===== config.mk =====
export PLATFORM = ihp-sg13g2
export DESIGN_NAME = alu_issue_ctrl
export DESIGN_NICKNAME = d
export VERILOG_FILES = /design/src/rtl/alu_pkg.sv /design/src/rtl/alu_ctrl_dec.sv /design/src/rtl/alu_issue_ctrl.sv
export SDC_FILE = /design/constraint.sdc
export NUM_CORES = 1
export LEC_CHECK = 0
export BUFFER_PORTS_ARGS = -buffer_cell sg13g2_buf_2
export CAP_MARGIN = 30
export CORE_ASPECT_RATIO = 0.75
export CORE_MARGIN = 35
export CORE_UTILIZATION = 30
export CTS_CLUSTER_DIAMETER = 60
export DETAILED_ROUTE_END_ITERATION = 7
export GPL_TIMING_DRIVEN = 1
export HOLD_SLACK_MARGIN = 0.08
export PLACE_DENSITY = 0.47
export SLEW_MARGIN = 20
export SYNTH_ARGS = -nofsm -noshare
export SYNTH_HDL_FRONTEND = slang
export SYNTH_HIERARCHICAL = 1
export SYNTH_SLANG_ARGS = --single-unit

===== constraint.sdc =====
create_clock -name clk -period 2.6 [get_ports clk]
set_input_delay 0 -clock clk [delete_from_list [all_inputs] [get_ports clk]]
set_output_delay 0 -clock clk [all_outputs]
set_load 0.005 [all_outputs]

===== src/rtl/alu_pkg.sv =====
// Shared encodings for the ALU issue stage: ALU ctrl codes, aluop classes,
// R-type funct codes and the skid-buffer state type.
package alu_pkg;

  localparam logic [2:0] CTRL_AND  = 3'b000;
  localparam logic [2:0] CTRL_OR   = 3'b001;
  localparam logic [2:0] CTRL_ADD  = 3'b010;
  localparam logic [2:0] CTRL_PASS = 3'b011;
  localparam logic [2:0] CTRL_SUB  = 3'b110;
  localparam logic [2:0] CTRL_XOR  = 3'b111;

  localparam logic [1:0] ALUOP_ADD   = 2'b00;
  localparam logic [1:0] ALUOP_SUB   = 2'b01;
  localparam logic [1:0] ALUOP_RTYPE = 2'b10;
  localparam logic [1:0] ALUOP_PASS  = 2'b11;

  localparam logic [5:0] FUNCT_ADD = 6'b100000;
  localparam logic [5:0] FUNCT_SUB = 6'b100010;
  localparam logic [5:0] FUNCT_AND = 6'b100100;
  localparam logic [5:0] FUNCT_OR  = 6'b100101;
  localparam logic [5:0] FUNCT_XOR = 6'b100110;

  // Encoding equals the number of buffered entries.
  typedef enum logic [1:0] {
    ST_EMPTY = 2'd0,
    ST_ONE   = 2'd1,
    ST_TWO   = 2'd2
  } skid_state_t;

endpackage


===== src/rtl/alu_ctrl_dec.sv =====
// Combinational ALU control decoder: main-decoder aluop plus R-type funct
// to a 3-bit ALU ctrl code, flagging unsupported funct values.
module alu_ctrl_dec
  import alu_pkg::*;
(
  input  logic [1:0] aluop,
  input  logic [5:0] funct,
  output logic [2:0] ctrl,
  output logic       ill
);

  always_comb begin
    ctrl = CTRL_PASS;
    ill  = 1'b0;
    case (aluop)
      ALUOP_ADD:  ctrl = CTRL_ADD;
      ALUOP_SUB:  ctrl = CTRL_SUB;
      ALUOP_PASS: ctrl = CTRL_PASS;
      default: begin
        case (funct)
          FUNCT_ADD: ctrl = CTRL_ADD;
          FUNCT_SUB: ctrl = CTRL_SUB;
          FUNCT_AND: ctrl = CTRL_AND;
          FUNCT_OR:  ctrl = CTRL_OR;
          FUNCT_XOR: ctrl = CTRL_XOR;
          default: begin
            // Unknown R-type: pass data1 through and tell EX it is illegal.
            ctrl = CTRL_PASS;
            ill  = 1'b1;
          end
        endcase
      end
    endcase
  end

endmodule


===== src/rtl/alu_issue_ctrl.sv =====
// ALU issue stage: decodes ID beats and holds them in a 2-entry in-order
// skid buffer feeding EX. Optional operand forwarding under ALU_ISSUE_FWD_EN.
module alu_issue_ctrl
  import alu_pkg::*;
#(
  parameter int DATA_W = 32,
  parameter int RD_W   = 5
) (
  input  logic              clk,
  input  logic              rst,
  input  logic              in_valid,
  output logic              in_ready,
  input  logic [1:0]        aluop,
  input  logic [5:0]        funct,
  input  logic [DATA_W-1:0] op_a,
  input  logic [DATA_W-1:0] op_b,
  input  logic [RD_W-1:0]   rd,
`ifdef ALU_ISSUE_FWD_EN
  input  logic [RD_W-1:0]   rs_a,
  input  logic [RD_W-1:0]   rs_b,
  input  logic              fwd_valid,
  input  logic [RD_W-1:0]   fwd_rd,
  input  logic [DATA_W-1:0] fwd_data,
`endif
  input  logic              flush,
  output logic              out_valid,
  input  logic              out_ready,
  output logic [2:0]        alu_ctrl,
  output logic [DATA_W-1:0] alu_a,
  output logic [DATA_W-1:0] alu_b,
  output logic [RD_W-1:0]   out_rd,
  output logic              ill_funct,
  output logic [1:0]        dbg_state
);

  // Handshake: a beat moves when valid && ready on a rising edge. in_ready
  // depends only on buffer state and rst; out_valid only on buffer state.

  skid_state_t       state;
  logic [2:0]        dec_ctrl;
  logic              dec_ill;
  logic [DATA_W-1:0] a_in;
  logic [DATA_W-1:0] b_in;
  logic [2:0]        sk_ctrl;
  logic [DATA_W-1:0] sk_a;
  logic [DATA_W-1:0] sk_b;
  logic [RD_W-1:0]   sk_rd;
  logic              sk_ill;
  logic              accept;
  logic              pop;

  alu_ctrl_dec u_dec (
    .aluop (aluop),
    .funct (funct),
    .ctrl  (dec_ctrl),
    .ill   (dec_ill)
  );

  always_comb begin
    a_in = op_a;
    b_in = op_b;
`ifdef ALU_ISSUE_FWD_EN
    // r0 is hard-wired zero, so a write to it never forwards.
    if (fwd_valid && (fwd_rd != '0) && (fwd_rd == rs_a)) a_in = fwd_data;
    if (fwd_valid && (fwd_rd != '0) && (fwd_rd == rs_b)) b_in = fwd_data;
`endif
  end

  assign in_ready  = (state != ST_TWO) && !rst;
  assign out_valid = (state != ST_EMPTY);
  assign accept    = in_valid && in_ready;
  assign pop       = out_valid && out_ready;
  assign dbg_state = state;

  // The head entry registers are the EX-facing outputs; sk_* is the second slot.
  always_ff @(posedge clk) begin
    if (rst) begin
      state     <= ST_EMPTY;
      alu_ctrl  <= '0;
      alu_a     <= '0;
      alu_b     <= '0;
      out_rd    <= '0;
      ill_funct <= 1'b0;
      sk_ctrl   <= '0;
      sk_a      <= '0;
      sk_b      <= '0;
      sk_rd     <= '0;
      sk_ill    <= 1'b0;
    end else if (flush) begin
      state <= ST_EMPTY;
    end else begin
      case (state)
        ST_EMPTY: begin
          if (accept) begin
            alu_ctrl  <= dec_ctrl;
            alu_a     <= a_in;
            alu_b     <= b_in;
            out_rd    <= rd;
            ill_funct <= dec_ill;
            state     <= ST_ONE;
          end
        end
        ST_ONE: begin
          if (accept && pop) begin
            alu_ctrl  <= dec_ctrl;
            alu_a     <= a_in;
            alu_b     <= b_in;
            out_rd    <= rd;
            ill_funct <= dec_ill;
          end else if (accept) begin
            sk_ctrl <= dec_ctrl;
            sk_a    <= a_in;
            sk_b    <= b_in;
            sk_rd   <= rd;
            sk_ill  <= dec_ill;
            state   <= ST_TWO;
          end else if (pop) begin
            state <= ST_EMPTY;
          end
        end
        ST_TWO: begin
          if (pop) begin
            alu_ctrl  <= sk_ctrl;
            alu_a     <= sk_a;
            alu_b     <= sk_b;
            out_rd    <= sk_rd;
            ill_funct <= sk_ill;
            state     <= ST_ONE;
          end
        end
        default: state <= ST_EMPTY;
      endcase
    end
  end

endmodule


# After elaboration in Yosys (flattened, before gate mapping)
# Cells that the tools add are included.
classes:
  n_eq_ne: 15
  muxes: 30
  bitwise: 2
  reduce_logical: 15
op_table:
  columns: ["op", "count"]
  rows:
  - ["$mux 32", 6]
  - ["$pmux 32 s3", 2]
  - ["$eq 6x6->1 const B", 5]
  - ["$pmux 3 s3", 2]
  - ["$mux 5", 3]
  - ["$pmux 3 s5", 1]
  - ["$pmux 5 s3", 1]
  - ["$mux 2", 5]
  - ["$ne 2x2->1 const B", 5]
  - ["$mux 3", 3]
  - ["$reduce_and 4->1", 2]
  - ["$pmux 2 s3", 1]
  - ["$mux 1", 5]
  - ["$reduce_and 5->1", 1]
  - ["$reduce_or 5->1", 1]
  - ["$eq 2x1->1 const B", 2]
  - ["$eq 2x2->1 const B", 2]
  - ["$logic_and 1x1->1", 4]
  - ["$logic_not 2->1", 2]
  - ["$ne 3x3->1 const B", 1]
  - ["$pmux 1 s3", 1]
  - ["$reduce_bool 3->1", 1]
  - ["$reduce_or 3->1", 1]
  - ["$not 1->1", 2]
  - ["3 further kinds", 3]
totals:
  reg_bits: 148
  out_inout_bits: 77
  wordCells: 73

# Logic depth before layout (Yosys ltp)
# Gate-level depths: netlist of run 1.
depth:
  word_depth: 6
  ltp_mapped: 8

# Modules after synthesis
# Netlist of run 1, hierarchy kept.
modules_own_cells:
  columns: ["mod", "n_inst", "cells_per_inst", "area_per_inst_um2", "seq_area_each_um2"]
  rows:
  - ["alu_issue_ctrl", 1, 771, 13268.7, 7250.3]
  - ["alu_ctrl_dec", 1, 15, 141.5, 0.0]

# Worst setup path after synthesis of run 1
# No wires, ideal clock.
synth_path:
  path_kind: "register to register"
  start: "reg state[1], in the netlist dbg_state[1]"
  end: "reg alu_a[0]"
  setup_ns: 0.126
  t_arrival_ns: 0.918
  required_time_ns: 2.474
  setup_slack_ns: 1.556
  path_stages_with_launch: 9
  period_less_slack_ns: 1.044
  path_cell_list: "dfrbpq_1 > buf_8 > nor2b_1 > buf_2 > nand3b_1 > buf_4 > buf_8 > a221oi_1 > nor3_1"
synth_via:
  elab_chain_len: 6
synth_rtl:
  columns: ["element", "line_no", "source"]
  rows:
  - ["start: declaration", "alu_issue_ctrl.sv:39", "skid_state_t state;"]
  - ["start signal: assignment", "alu_issue_ctrl.sv:78", "state <= ST_EMPTY;"]
  - ["start signal: assignment", "alu_issue_ctrl.sv:90", "state <= ST_EMPTY;"]
  - ["start signal: assignment", "alu_issue_ctrl.sv:100", "state <= ST_ONE;"]
  - ["$ne 2x2->1", "alu_issue_ctrl.sv:69", "assign in_ready = (state != ST_TWO) && !rst;"]
  - ["$logic_and 1x1->1", "alu_issue_ctrl.sv:69", null]
  - ["$logic_and 1x1->1", "alu_issue_ctrl.sv:71", "assign accept = in_valid && in_ready;"]
  - ["$logic_and 1x1->1", "alu_issue_ctrl.sv:104", "if (accept && pop) begin"]
  - ["$ne 2x2->1 (no source line)", null, null]
  - ["$reduce_and 5->1 (no source line)", null, null]
  - ["end signal: assignment", "alu_issue_ctrl.sv:96", "alu_a <= a_in;"]
  - ["end signal: assignment", "alu_issue_ctrl.sv:106", "alu_a <= a_in;"]
  - ["end signal: assignment", "alu_issue_ctrl.sv:124", "alu_a <= sk_a;"]
  - ["end: declaration", "alu_issue_ctrl.sv:29", "output logic [DATA_W-1:0] alu_a,"]
# Parallel ways exist; a longest one is shown, timed or not.
# A chain may end at the register's enable or synchronous reset.

# Final worst setup path of run 1
layout_path:
  start: "reg state[1], in the netlist dbg_state[1]"
  end: "reg alu_b[27]"
layout_via:
  elab_chain_len: 6
layout_rtl:
  columns: ["element", "line_no", "source"]
  rows:
  - ["$ne 2x2->1", "alu_issue_ctrl.sv:69", null]
  - ["$logic_and 1x1->1", "alu_issue_ctrl.sv:69", null]
  - ["$logic_and 1x1->1", "alu_issue_ctrl.sv:71", null]
  - ["$logic_and 1x1->1", "alu_issue_ctrl.sv:104", null]
  - ["$ne 2x2->1 (no source line)", null, null]
  - ["$reduce_and 5->1 (no source line)", null, null]
  - ["end signal: assignment", "alu_issue_ctrl.sv:97", "alu_b <= b_in;"]
  - ["end signal: assignment", "alu_issue_ctrl.sv:107", "alu_b <= b_in;"]
  - ["end signal: assignment", "alu_issue_ctrl.sv:125", "alu_b <= sk_b;"]
  - ["end: declaration", "alu_issue_ctrl.sv:30", "output logic [DATA_W-1:0] alu_b,"]
# Parallel ways exist; a longest one is shown, timed or not.

==> results.cfg, run 1 <==
[pwr]
power_density_nw_per_um2 = 334
ir_worst_vdd_v = 0.0123
p_leak_nw = 1650

[cells_and_area]
nNetsFinal = 1340
syn2layout_area_growth_pct = 39.6
multi_input_area_um2 = 5130
fillers = 2696
drive_gt1_frac = 0.169
ff_latch_area_um2 = 7250
n_antenna_cell = 0
fin_util = 0.432
finalNonFillerCells = 1268

[cts]
cts-root-buf = buf_8
cts.sinks = 148
path_clk_slew_ns = 0.03
cts_setup_buffers = 0
clock_latency_ns = 0.37
clock_path_buffers = 3
cts_tree = done
cts_buffers = 49
cts_hold_buf = 85
postCtsResizedCells = 0
htree_levels = 5

[global_routing]
antenna_found_initial = 0
grt_pass1_wl_um = 53600
grt_overflow = 0
grt_usage = 0.0587
grt_pass1_vias = 7459
grt_start_max_net_pins = 17

[worst_setup_path]
critPathRequiredTime_ns = 2.85
crit_fanout = 8
rr_endpoint = alu_b[27]$_SDFFE_PP0P_
crit_type = flop to flop
critPathArrivalTime_ns = 2.21
critical_path.startpoint = dbg_state[1]$_SDFFE_PP0P_
timing.rr.start = dbg_state[1]$_SDFFE_PP0P_
reg2reg_setup_slack_ns = 0.65
reg2reg_depth = 7
worstSetupStartpointType = flop
crit_path_end_kind = flop
endpoint = alu_b[27]$_SDFFE_PP0P_

[sta]
finalMaxSlewViolations = 0
hold_violations = 0
finalClockSkew_ns = 0.00481
setup_viol = 0
maxSlewHeadroom = 0.788
finalCriticalPeriod_ns = 1.95
fin_setup_tns_ns = 0
worst_pin_slew_ns = 0.533
grt_setup_unrepaired = no
max_freq_mhz = 512
drv_fanout = 1
finalCritPeriodShare = 0.751

[floorplan]
ios = 159
dieArea_um2 = 79500
start_util = 0.310
dieWidth_um = 314
die_h_um = 253
rows = 47
num_tap_cells = 0
core_um2 = 43300

[route]
first_iter_violations = 330
final_antenna_net_count = 0
first_pass_iters = 4
wl_um = 36000
wl_metal2_um = 18600
dr_wl_metal3_um = 16800
vias_per_cell = 5.40
drc = 0
routedWlPerCell_um = 28.4
vias = 6842
routed-wl-metal4_um = 646

[synth]
synthMuxAreaShare = 0
yosys_warnings = 4
synthCells = 786
ys_seq_elements = 148
synth_cell_type_count = 25
ys_seq_area_frac = 0.541
yosys.area_share.simple = 0.247
synth_compound_area_frac = 0.135
netlist_area_um2 = 13400
synth_comb_area_leader = simple AND/OR/NAND/NOR gates
synth-xor-area-share = 0
ys.flop_type = dfrbpq_1
syn_area_per_cell_um2 = 17.1

[hold_path]
hold_depth = 6
hp-class = input port to flop

[outcome]
outcome = finished, violations left
failed_checks = max-fanout violations

[place]
dp_cells = 1122
routabilityCongestion = 0.525
io_buffer_count = 158
dp_hpwl_um = 28300

[flow_run]
drv_cap = 0
through the flow:
stage | hold WS, ns | setup WS [ns] | power [mW] | area, um^2
floorplan | 0.106 | 1.56 | 3.37 | 14500
global placement | 0.181 | 0.846 | 3.52 | 15800
detailed placement | 0.183 | 0.859 | 3.52 | 15800
CTS | 0.0857 | 0.663 | 6.30 | 18700
global route | 0.125 | 0.522 | 6.45 | 18700
finish | 0.0960 | 0.648 | 6.25 | 18700
cell families after synthesis:
| kind of cell | count (synthesis) |
|---|---|
| buf+inv | 90 |
| simple gates | 392 |
| flops | 148 |
| compound gates | 155 |
| other cells | 1 |
synth_stat cells, types with 2 or more instances:
cell type,instances,area share
a21oi_1,79,0.053
a221oi_1,73,0.079
and2_1,73,0.049
buf_1,19,0.010
buf_2,46,0.031
buf_4,3,0.0032
buf_8,17,0.030
dfrbpq_1,148,0.54
inv_1,5,0.0020
nand2_1,147,0.080
nand2b_1,4,0.0027
nand4_1,2,0.0016
nor2_1,4,0.0022
nor2b_1,4,0.0027
nor3_1,148,0.10
nor3_2,2,0.0024
o21ai_1,2,0.0014
or2_1,3,0.0020
layer usage:
metal | share of wire | global-route usage | up-vias
Metal1 | - | - | 3710
Metal2 | 0.52 | 0.136 | 3069
Metal3 | 0.46 | 0.101 | 63
Metal4 | 0.018 | 0.00121 | 0
Metal5 | 0 | 0 | -
power by group:
| group | total (mW) | internal [mW] | switching, mW |
|---|---|---|---|
| logic | 0.381 | 0.203 | 0.177 |
| registers | 3.19 | 3.17 | 0.0235 |
| clock network | 2.68 | 1.84 | 0.838 |
cells in the final DEF (no fill, tap or decap), types with 33 or more instances in the layout:
| cell type | count |
|---|---|
| dfrbpq_1 | 148 |
| nand2_1 | 147 |
| buf_2 | 162 |
| a21oi_1 | 79 |
| buf_1 | 112 |
| tiehi | 148 |
| dlygate4sd3_1 | 85 |
| and2_1 | 73 |
| a221oi_1 | 73 |
| buf_8 | 33 |
| nor3_1 | 148 |
worst min path at each step:
stage / from / to / slack, ns
2_1_floorplan: op_a[0] / sk_a[0]$_SDFFE_PP0P_ / 0.11
3_3_place_gp: op_a[15] / sk_a[15]$_SDFFE_PP0P_ / 0.18
3_5_place_dp: op_a[7] / sk_a[7]$_SDFFE_PP0P_ / 0.18
4_1_cts: funct[4] / alu_ctrl[2]$_SDFFE_PP0P_ / 0.09
5_1_grt: funct[4] / alu_ctrl[2]$_SDFFE_PP0P_ / 0.12
6_report: funct[4] / alu_ctrl[2]$_SDFFE_PP0P_ / 0.1
registers in the layout (all words and copies together), names as in the netlist:
| register | cells |
|---|---|
| alu_a | 32 |
| alu_b | 32 |
| alu_ctrl | 3 |
| dbg_state | 2 |
| ill_funct | 1 |
| out_rd | 5 |
| sk_a | 32 |
| sk_b | 32 |
| sk_ctrl | 3 |
| sk_ill | 1 |
| sk_rd | 5 |
cell type report:
type	instances	area share
multi-input cells	547	0.274
inverters	5	0.00145
clock inverters	12	0.00349
flip-flops and latches	148	0.387
tie cells	148	0.0574
clock buffers	49	0.0804
repair buffers	359	0.196
critical path, stage by stage (launching register included):
cell and delay (ns):
dfrbpq_1 0.22, nor2_1 0.11, nand4_1 0.48, buf_1 0.26
buf_1 0.14, a221oi_1 0.18, nor3_1 0.06, dlygate4sd3_1 0.39
Note: power is estimated with default switching activity, not from simulation.
==> run 2: changes to the inputs <==
--- a/config.mk
+++ b/config.mk
@@ -14,7 +14,7 @@
 export DETAILED_ROUTE_END_ITERATION = 7
 export GPL_TIMING_DRIVEN = 1
 export HOLD_SLACK_MARGIN = 0.08
-export PLACE_DENSITY = 0.47
+export PLACE_DENSITY = 0.49
 export SLEW_MARGIN = 20
 export SYNTH_ARGS = -nofsm -noshare
 export SYNTH_HDL_FRONTEND = slang
==> constraint.sdc (replaced) <==
create_clock -name clk -period 1.7 [get_ports clk]
set_input_delay 0 -clock clk [delete_from_list [all_inputs] [get_ports clk]]
set_output_delay 0 -clock clk [all_outputs]
set_load 0.005 [all_outputs]
==> results.cfg, run 2 (synthesized netlist as in run 1, its figures left out) <==
[worst_setup_path]
crit_chain = nor2b_1 -> and3_2 -> buf_8 -> buf_1 -> nand2_1 -> a21oi_1 -> dlygate4sd3_1
critPathRequiredTime_ns = 1.95
worstSetupStartpointType = flop
crit_type = flop to flop
rr_endpoint = sk_a[5]$_SDFFE_PP0P_
timing.rr.start = dbg_state[0]$_SDFFE_PP0P_
slowest_delay_ns = 0.38
reg2reg_depth = 7
critical_path.startpoint = dbg_state[0]$_SDFFE_PP0P_
path_delay_family = buffers and inverters
crit_slowest_cell = dlygate4sd3_1
crit_buf_inv = 3
critPathArrivalTime_ns = 1.77
crit_fanout = 8
crit_path_end_kind = flop
reg2reg_setup_slack_ns = 0.18

[global_routing]
grt_pass1_wl_um = 54900
grt_pass1_vias = 7562
grt_usage = 0.0605
grt_overflow = 0
grt_start_max_net_pins = 17
antenna_found_initial = 0

[sta]
finalClockSkew_ns = 0.00558
whs_ns = 0.105
max_freq_mhz = 660
finalCritPeriodShare = 0.892
hold_violations = 0
grt_setup_unrepaired = no
finalCriticalPeriod_ns = 1.52
finalMaxSlewViolations = 0
drv_fanout = 1
maxSlewHeadroom = 0.900
setup_viol = 0
fin_setup_tns_ns = 0
worst_pin_slew_ns = 0.250

[floorplan]
ios = 159
num_tap_cells = 0
dieWidth_um = 314
rows = 47
start_util = 0.310
core_um2 = 43300
die_h_um = 253
dieArea_um2 = 79500

[cells_and_area]
final_cell_area_um2 = 19100
fin_util = 0.441
nNetsFinal = 1369
syn2layout_area_growth_pct = 42.4
fillers = 2712
n_antenna_cell = 0
finalNonFillerCells = 1297
mostFrequentLayoutCells = 167 x buf_2, 148 x nor3_1, 148 x dfrbpq_1, 148 x tiehi, 147 x nand2_1
mostFrequentLayoutCell = buf_2
drive_gt1_frac = 0.175

[cts]
path_clk_slew_ns = 0.03
clock_latency_ns = 0.38
clock_path_buffers = 3
cts_buffers = 49
cts.sinks = 148
htree_levels = 5
cts_tree = done
cts-root-buf = buf_8

[route]
first_pass_iters = 4
drc = 0
vias = 6909
wl_um = 37000
routedWlPerCell_um = 28.5
first_iter_violations = 294
final_antenna_net_count = 0
vias_per_cell = 5.33

[pwr]
ir_worst_vdd_v = 0.00709
power_density_nw_per_um2 = 500
p_leak_nw = 1620

[hold_path]
whs_endpoint = alu_ctrl[2]$_SDFFE_PP0P_
min_from = funct[4]
hp-class = input port to flop
hold_depth = 6

[flow_run]
drv_cap = 0

[outcome]
outcome = finished, violations left
failed_checks = max-fanout violations

[place]
dp_cells = 1137
dp_hpwl_um = 28600
io_buffer_count = 158
routabilityCongestion = 0.538
place_area_um2 = 15900
-- run 2: changes by cell type in the layout (fill, tap and decap cells not counted), sizes merged --
cell	delta
buf	+19
dlygate4sd3	+10
-- run 2: tightest hold or removal path, cell delays in order --
cell      delay (ns)
buf_2           0.06
nor3_2          0.05
a21o_1          0.13
and2_1          0.08
a221oi_1        0.07
nor3_1          0.05
-- run 2: power breakdown --
part | switching, mW | internal, mW
clock network | 1.27 | 2.81
logic | 0.274 | 0.314
registers | 0.0361 | 4.84
-- run 2: cell type report --
type / instances / area [um^2] / area share
clock buffers: 49 / 1500 / 0.0788
multi-input cells: 547 / 5130 / 0.268
repair buffers: 388 / 4050 / 0.212
clock inverters: 12 / 65.3 / 0.00342
tie cells: 148 / 1070 / 0.0562
inverters: 5 / 27.2 / 0.00143
flip-flops and latches: 148 / 7250 / 0.380
-- run 2: per-stage QoR --
step | setup WS [ns] | power [mW]
after detailed placement | 0.286 | 5.39
after global routing | 0.0722 | 9.86
after global placement | 0.314 | 5.39
after CTS | 0.0187 | 9.62
after floorplan | 0.656 | 5.15
final | 0.184 | 9.55
-- run 2: layer usage --
metal | GRT usage | wire length [um] | vias to the layer above
Metal1 | - | - | 3769
Metal2 | 0.139 | 19400 | 3085
Metal3 | 0.106 | 17300 | 55
Metal4 | 0.0000526 | 190 | 0
Metal5 | 0 | 0 | -
-- run 2: worst max-delay path by stage --
stage,endpoint,slack (ns),depth (start not counted)
after CTS,sk_a[25]$_SDFFE_PP0P_,0.02,7
after detailed placement,alu_a[5]$_SDFFE_PP0P_,0.29,6
after floorplan,alu_a[0]$_SDFFE_PP0P_,0.66,8
after global placement,alu_a[1]$_SDFFE_PP0P_,0.31,6
after global routing,alu_a[1]$_SDFFE_PP0P_,0.07,6
final,sk_a[5]$_SDFFE_PP0P_,0.18,7
-- run 2: repair_timing --
| action | in CTS | in global routing |
|---|---|---|
| hold buffers | 95 | 0 |
| gates resized for setup | 0 | 1 |
| hold endpoints to repair | 148 | 0 |
| endpoints found under the setup margin | 0 | 10 |
| setup buffers | 0 | 4 |
==> run 3: changes to the inputs <==
--- a/config.mk
+++ b/config.mk
@@ -10,13 +10,10 @@
 export CORE_ASPECT_RATIO = 0.75
 export CORE_MARGIN = 35
 export CORE_UTILIZATION = 30
-export CTS_CLUSTER_DIAMETER = 60
 export DETAILED_ROUTE_END_ITERATION = 7
 export GPL_TIMING_DRIVEN = 1
 export HOLD_SLACK_MARGIN = 0.08
 export PLACE_DENSITY = 0.49
-export SLEW_MARGIN = 20
 export SYNTH_ARGS = -nofsm -noshare
 export SYNTH_HDL_FRONTEND = slang
-export SYNTH_HIERARCHICAL = 1
 export SYNTH_SLANG_ARGS = --single-unit
==> results.cfg, run 3 <==
[outcome]
outcome = finished, violations left
failed_checks = max-fanout violations

[synth]
ys_seq_area_frac = 0.536
synth_top_area_share = 0.536
ys_seq_elements = 148
synthTopCellsByCount = 149 x nand2_1, 148 x dfrbpq_1, 81 x a21oi_1, 75 x nor2_1, 72 x and2_1
syn_area_per_cell_um2 = 17.5
synth_cell_type_count = 25
synthCells = 772
synth.area.top_cells = dfrbpq_1 54%, nor3_2 8.3%, nand2_1 8.0%
yosys_warnings = 1
netlist_area_um2 = 13500
yosysMostFrequentCell = nand2_1
synth_top_area_cell = dfrbpq_1
ys.flop_type = dfrbpq_1

[floorplan]
dieArea_um2 = 80100
core_um2 = 43500
die_h_um = 254
start_util = 0.311
rows = 47
num_tap_cells = 0
dieWidth_um = 315
ios = 159

[pwr]
power_density_nw_per_um2 = 500
ir_worst_vdd_v = 0.00955
design_power_total_mw = 9.54
p_leak_nw = 1640

[cts]
cts-root-buf = buf_8
cts_setup_buffers = 0
clock_latency_ns = 0.37
clock_path_buffers = 3
cts_tree = done
path_clk_slew_ns = 0.03
htree_levels = 5
cts_buffers = 49
cts.sinks = 148

[worst_setup_path]
crit_path_end_kind = output port
critical_path.startpoint = dbg_state[1]$_SDFFE_PP0P_
critPathArrivalTime_ns = 1.48
timing.rr.start = dbg_state[1]$_SDFFE_PP0P_
crit_type = flop to output port
crit_fanout = 8
critPathRequiredTime_ns = 1.70
reg2reg_setup_slack_ns = 0.24
worstSetupStartpointType = flop

[route]
drc = 0
vias = 6565
routedWlPerCell_um = 27.4
vias_per_cell = 5.19
first_iter_violations = 207
first_pass_iters = 4
wl_um = 34700
final_antenna_net_count = 0

[global_routing]
antenna_found_initial = 0
grt_pass1_wl_um = 52500
grt_overflow = 0
grt_pass1_vias = 7478
grt_start_max_net_pins = 17
grt_usage = 0.0570

[cells_and_area]
n_antenna_cell = 0
mostFrequentLayoutCell = buf_2
nNetsFinal = 1337
fin_util = 0.439
mostFrequentLayoutCells = 171 x buf_2, 149 x nand2_1, 148 x dfrbpq_1, 148 x tiehi, 102 x buf_1
syn2layout_area_growth_pct = 40.9
drive_gt1_frac = 0.232
fillers = 2675
final_cell_area_um2 = 19100

[place]
routabilityCongestion = 0.541
place_area_um2 = 16100
io_buffer_count = 158
dp_hpwl_um = 27300

[sta]
fin_setup_tns_ns = 0
finalMaxSlewViolations = 0
max_freq_mhz = 676
drv_fanout = 1
grt_setup_unrepaired = no
maxSlewHeadroom = 0.881
worst_pin_slew_ns = 0.297
finalClockSkew_ns = 0.00545
finalCriticalPeriod_ns = 1.48
whs_ns = 0.104
finalCritPeriodShare = 0.871
setup_viol = 0
hold_violations = 0

[hold_path]
hp-class = input port to flop
min_from = funct[2]

[flow_run]
drv_cap = 0
-- run 3: cell types whose count changed in the layout (fill, tap and decap cells not counted), sizes merged, moves of 4 or more --
cell	change
buf	-19
dlygate4sd3	-9
nand2	+4
nor2	+71
nor3	-81
o21ai	+5
-- run 3: kinds of logic after synthesis --
family	after synthesis	synth area share
simple gates	386	0.267
compound gates	160	0.136
flops	148	0.536
buf+inv	77	0.0610
other cells	1	0.000536
-- run 3: critical path, cell delays in order, from the launching register on --
cell	delay (ns)
dfrbpq_1	0.24
nor2b_1	0.15
buf_2	0.16
buf_2	0.15
buf_2	0.13
buf_1	0.13
nor2_1	0.06
buf_2	0.09
-- run 3: final timing paths --
check / endpoint / depth (start not counted)
hold / removal: alu_ctrl[1]$_SDFFE_PP0P_ / 6
setup / recovery: in_ready / 7
hold reg to reg: alu_ctrl[0]$_SDFFE_PP0P_ / 2
setup reg to reg: alu_a[4]$_SDFFE_PP0P_ / 7
-- run 3: timing repair --
action | in CTS | in global routing
resized for setup | 0 | 1
hold buffers | 86 | 0
endpoints found under the hold margin | 148 | 0
endpoints found under the setup margin | 0 | 1
-- run 3: layer usage --
| layer | GRT usage | wire (um) | vias to the layer above |
|---|---|---|---|
| Metal5 | 0 | 0 | - |
| Metal1 | - | - | 3620 |
| Metal4 | 0 | 212 | 0 |
| Metal3 | 0.106 | 17200 | 37 |
| Metal2 | 0.124 | 17200 | 2908 |
-- run 3: final cells by class --
class                      instances  area, um^2  share of cell area
timing repair buffer             360        3720               0.195
inverter                           2        10.9            0.000571
multi-input combinational        546        5450               0.286
clock buffer                      49        1500              0.0788
sequential                       148        7250               0.380
tie                              148        1070              0.0563
clock inverter                    12        65.3             0.00342
-- run 3: stage by stage --
step / std cells / setup slack (ns)
floorplan: 919 / 0.626
global placement: 1118 / 0.277
detailed placement: 1118 / 0.226
CTS: 1265 / 0.110
global route: 1265 / 0.0564
finish: 1265 / 0.220
-- run 3: power breakdown --
part / internal [mW] / switching [mW]
Combinational: 0.309 / 0.294
Clock: 2.81 / 1.26
Sequential: 4.84 / 0.0319
Total: 7.96 / 1.58
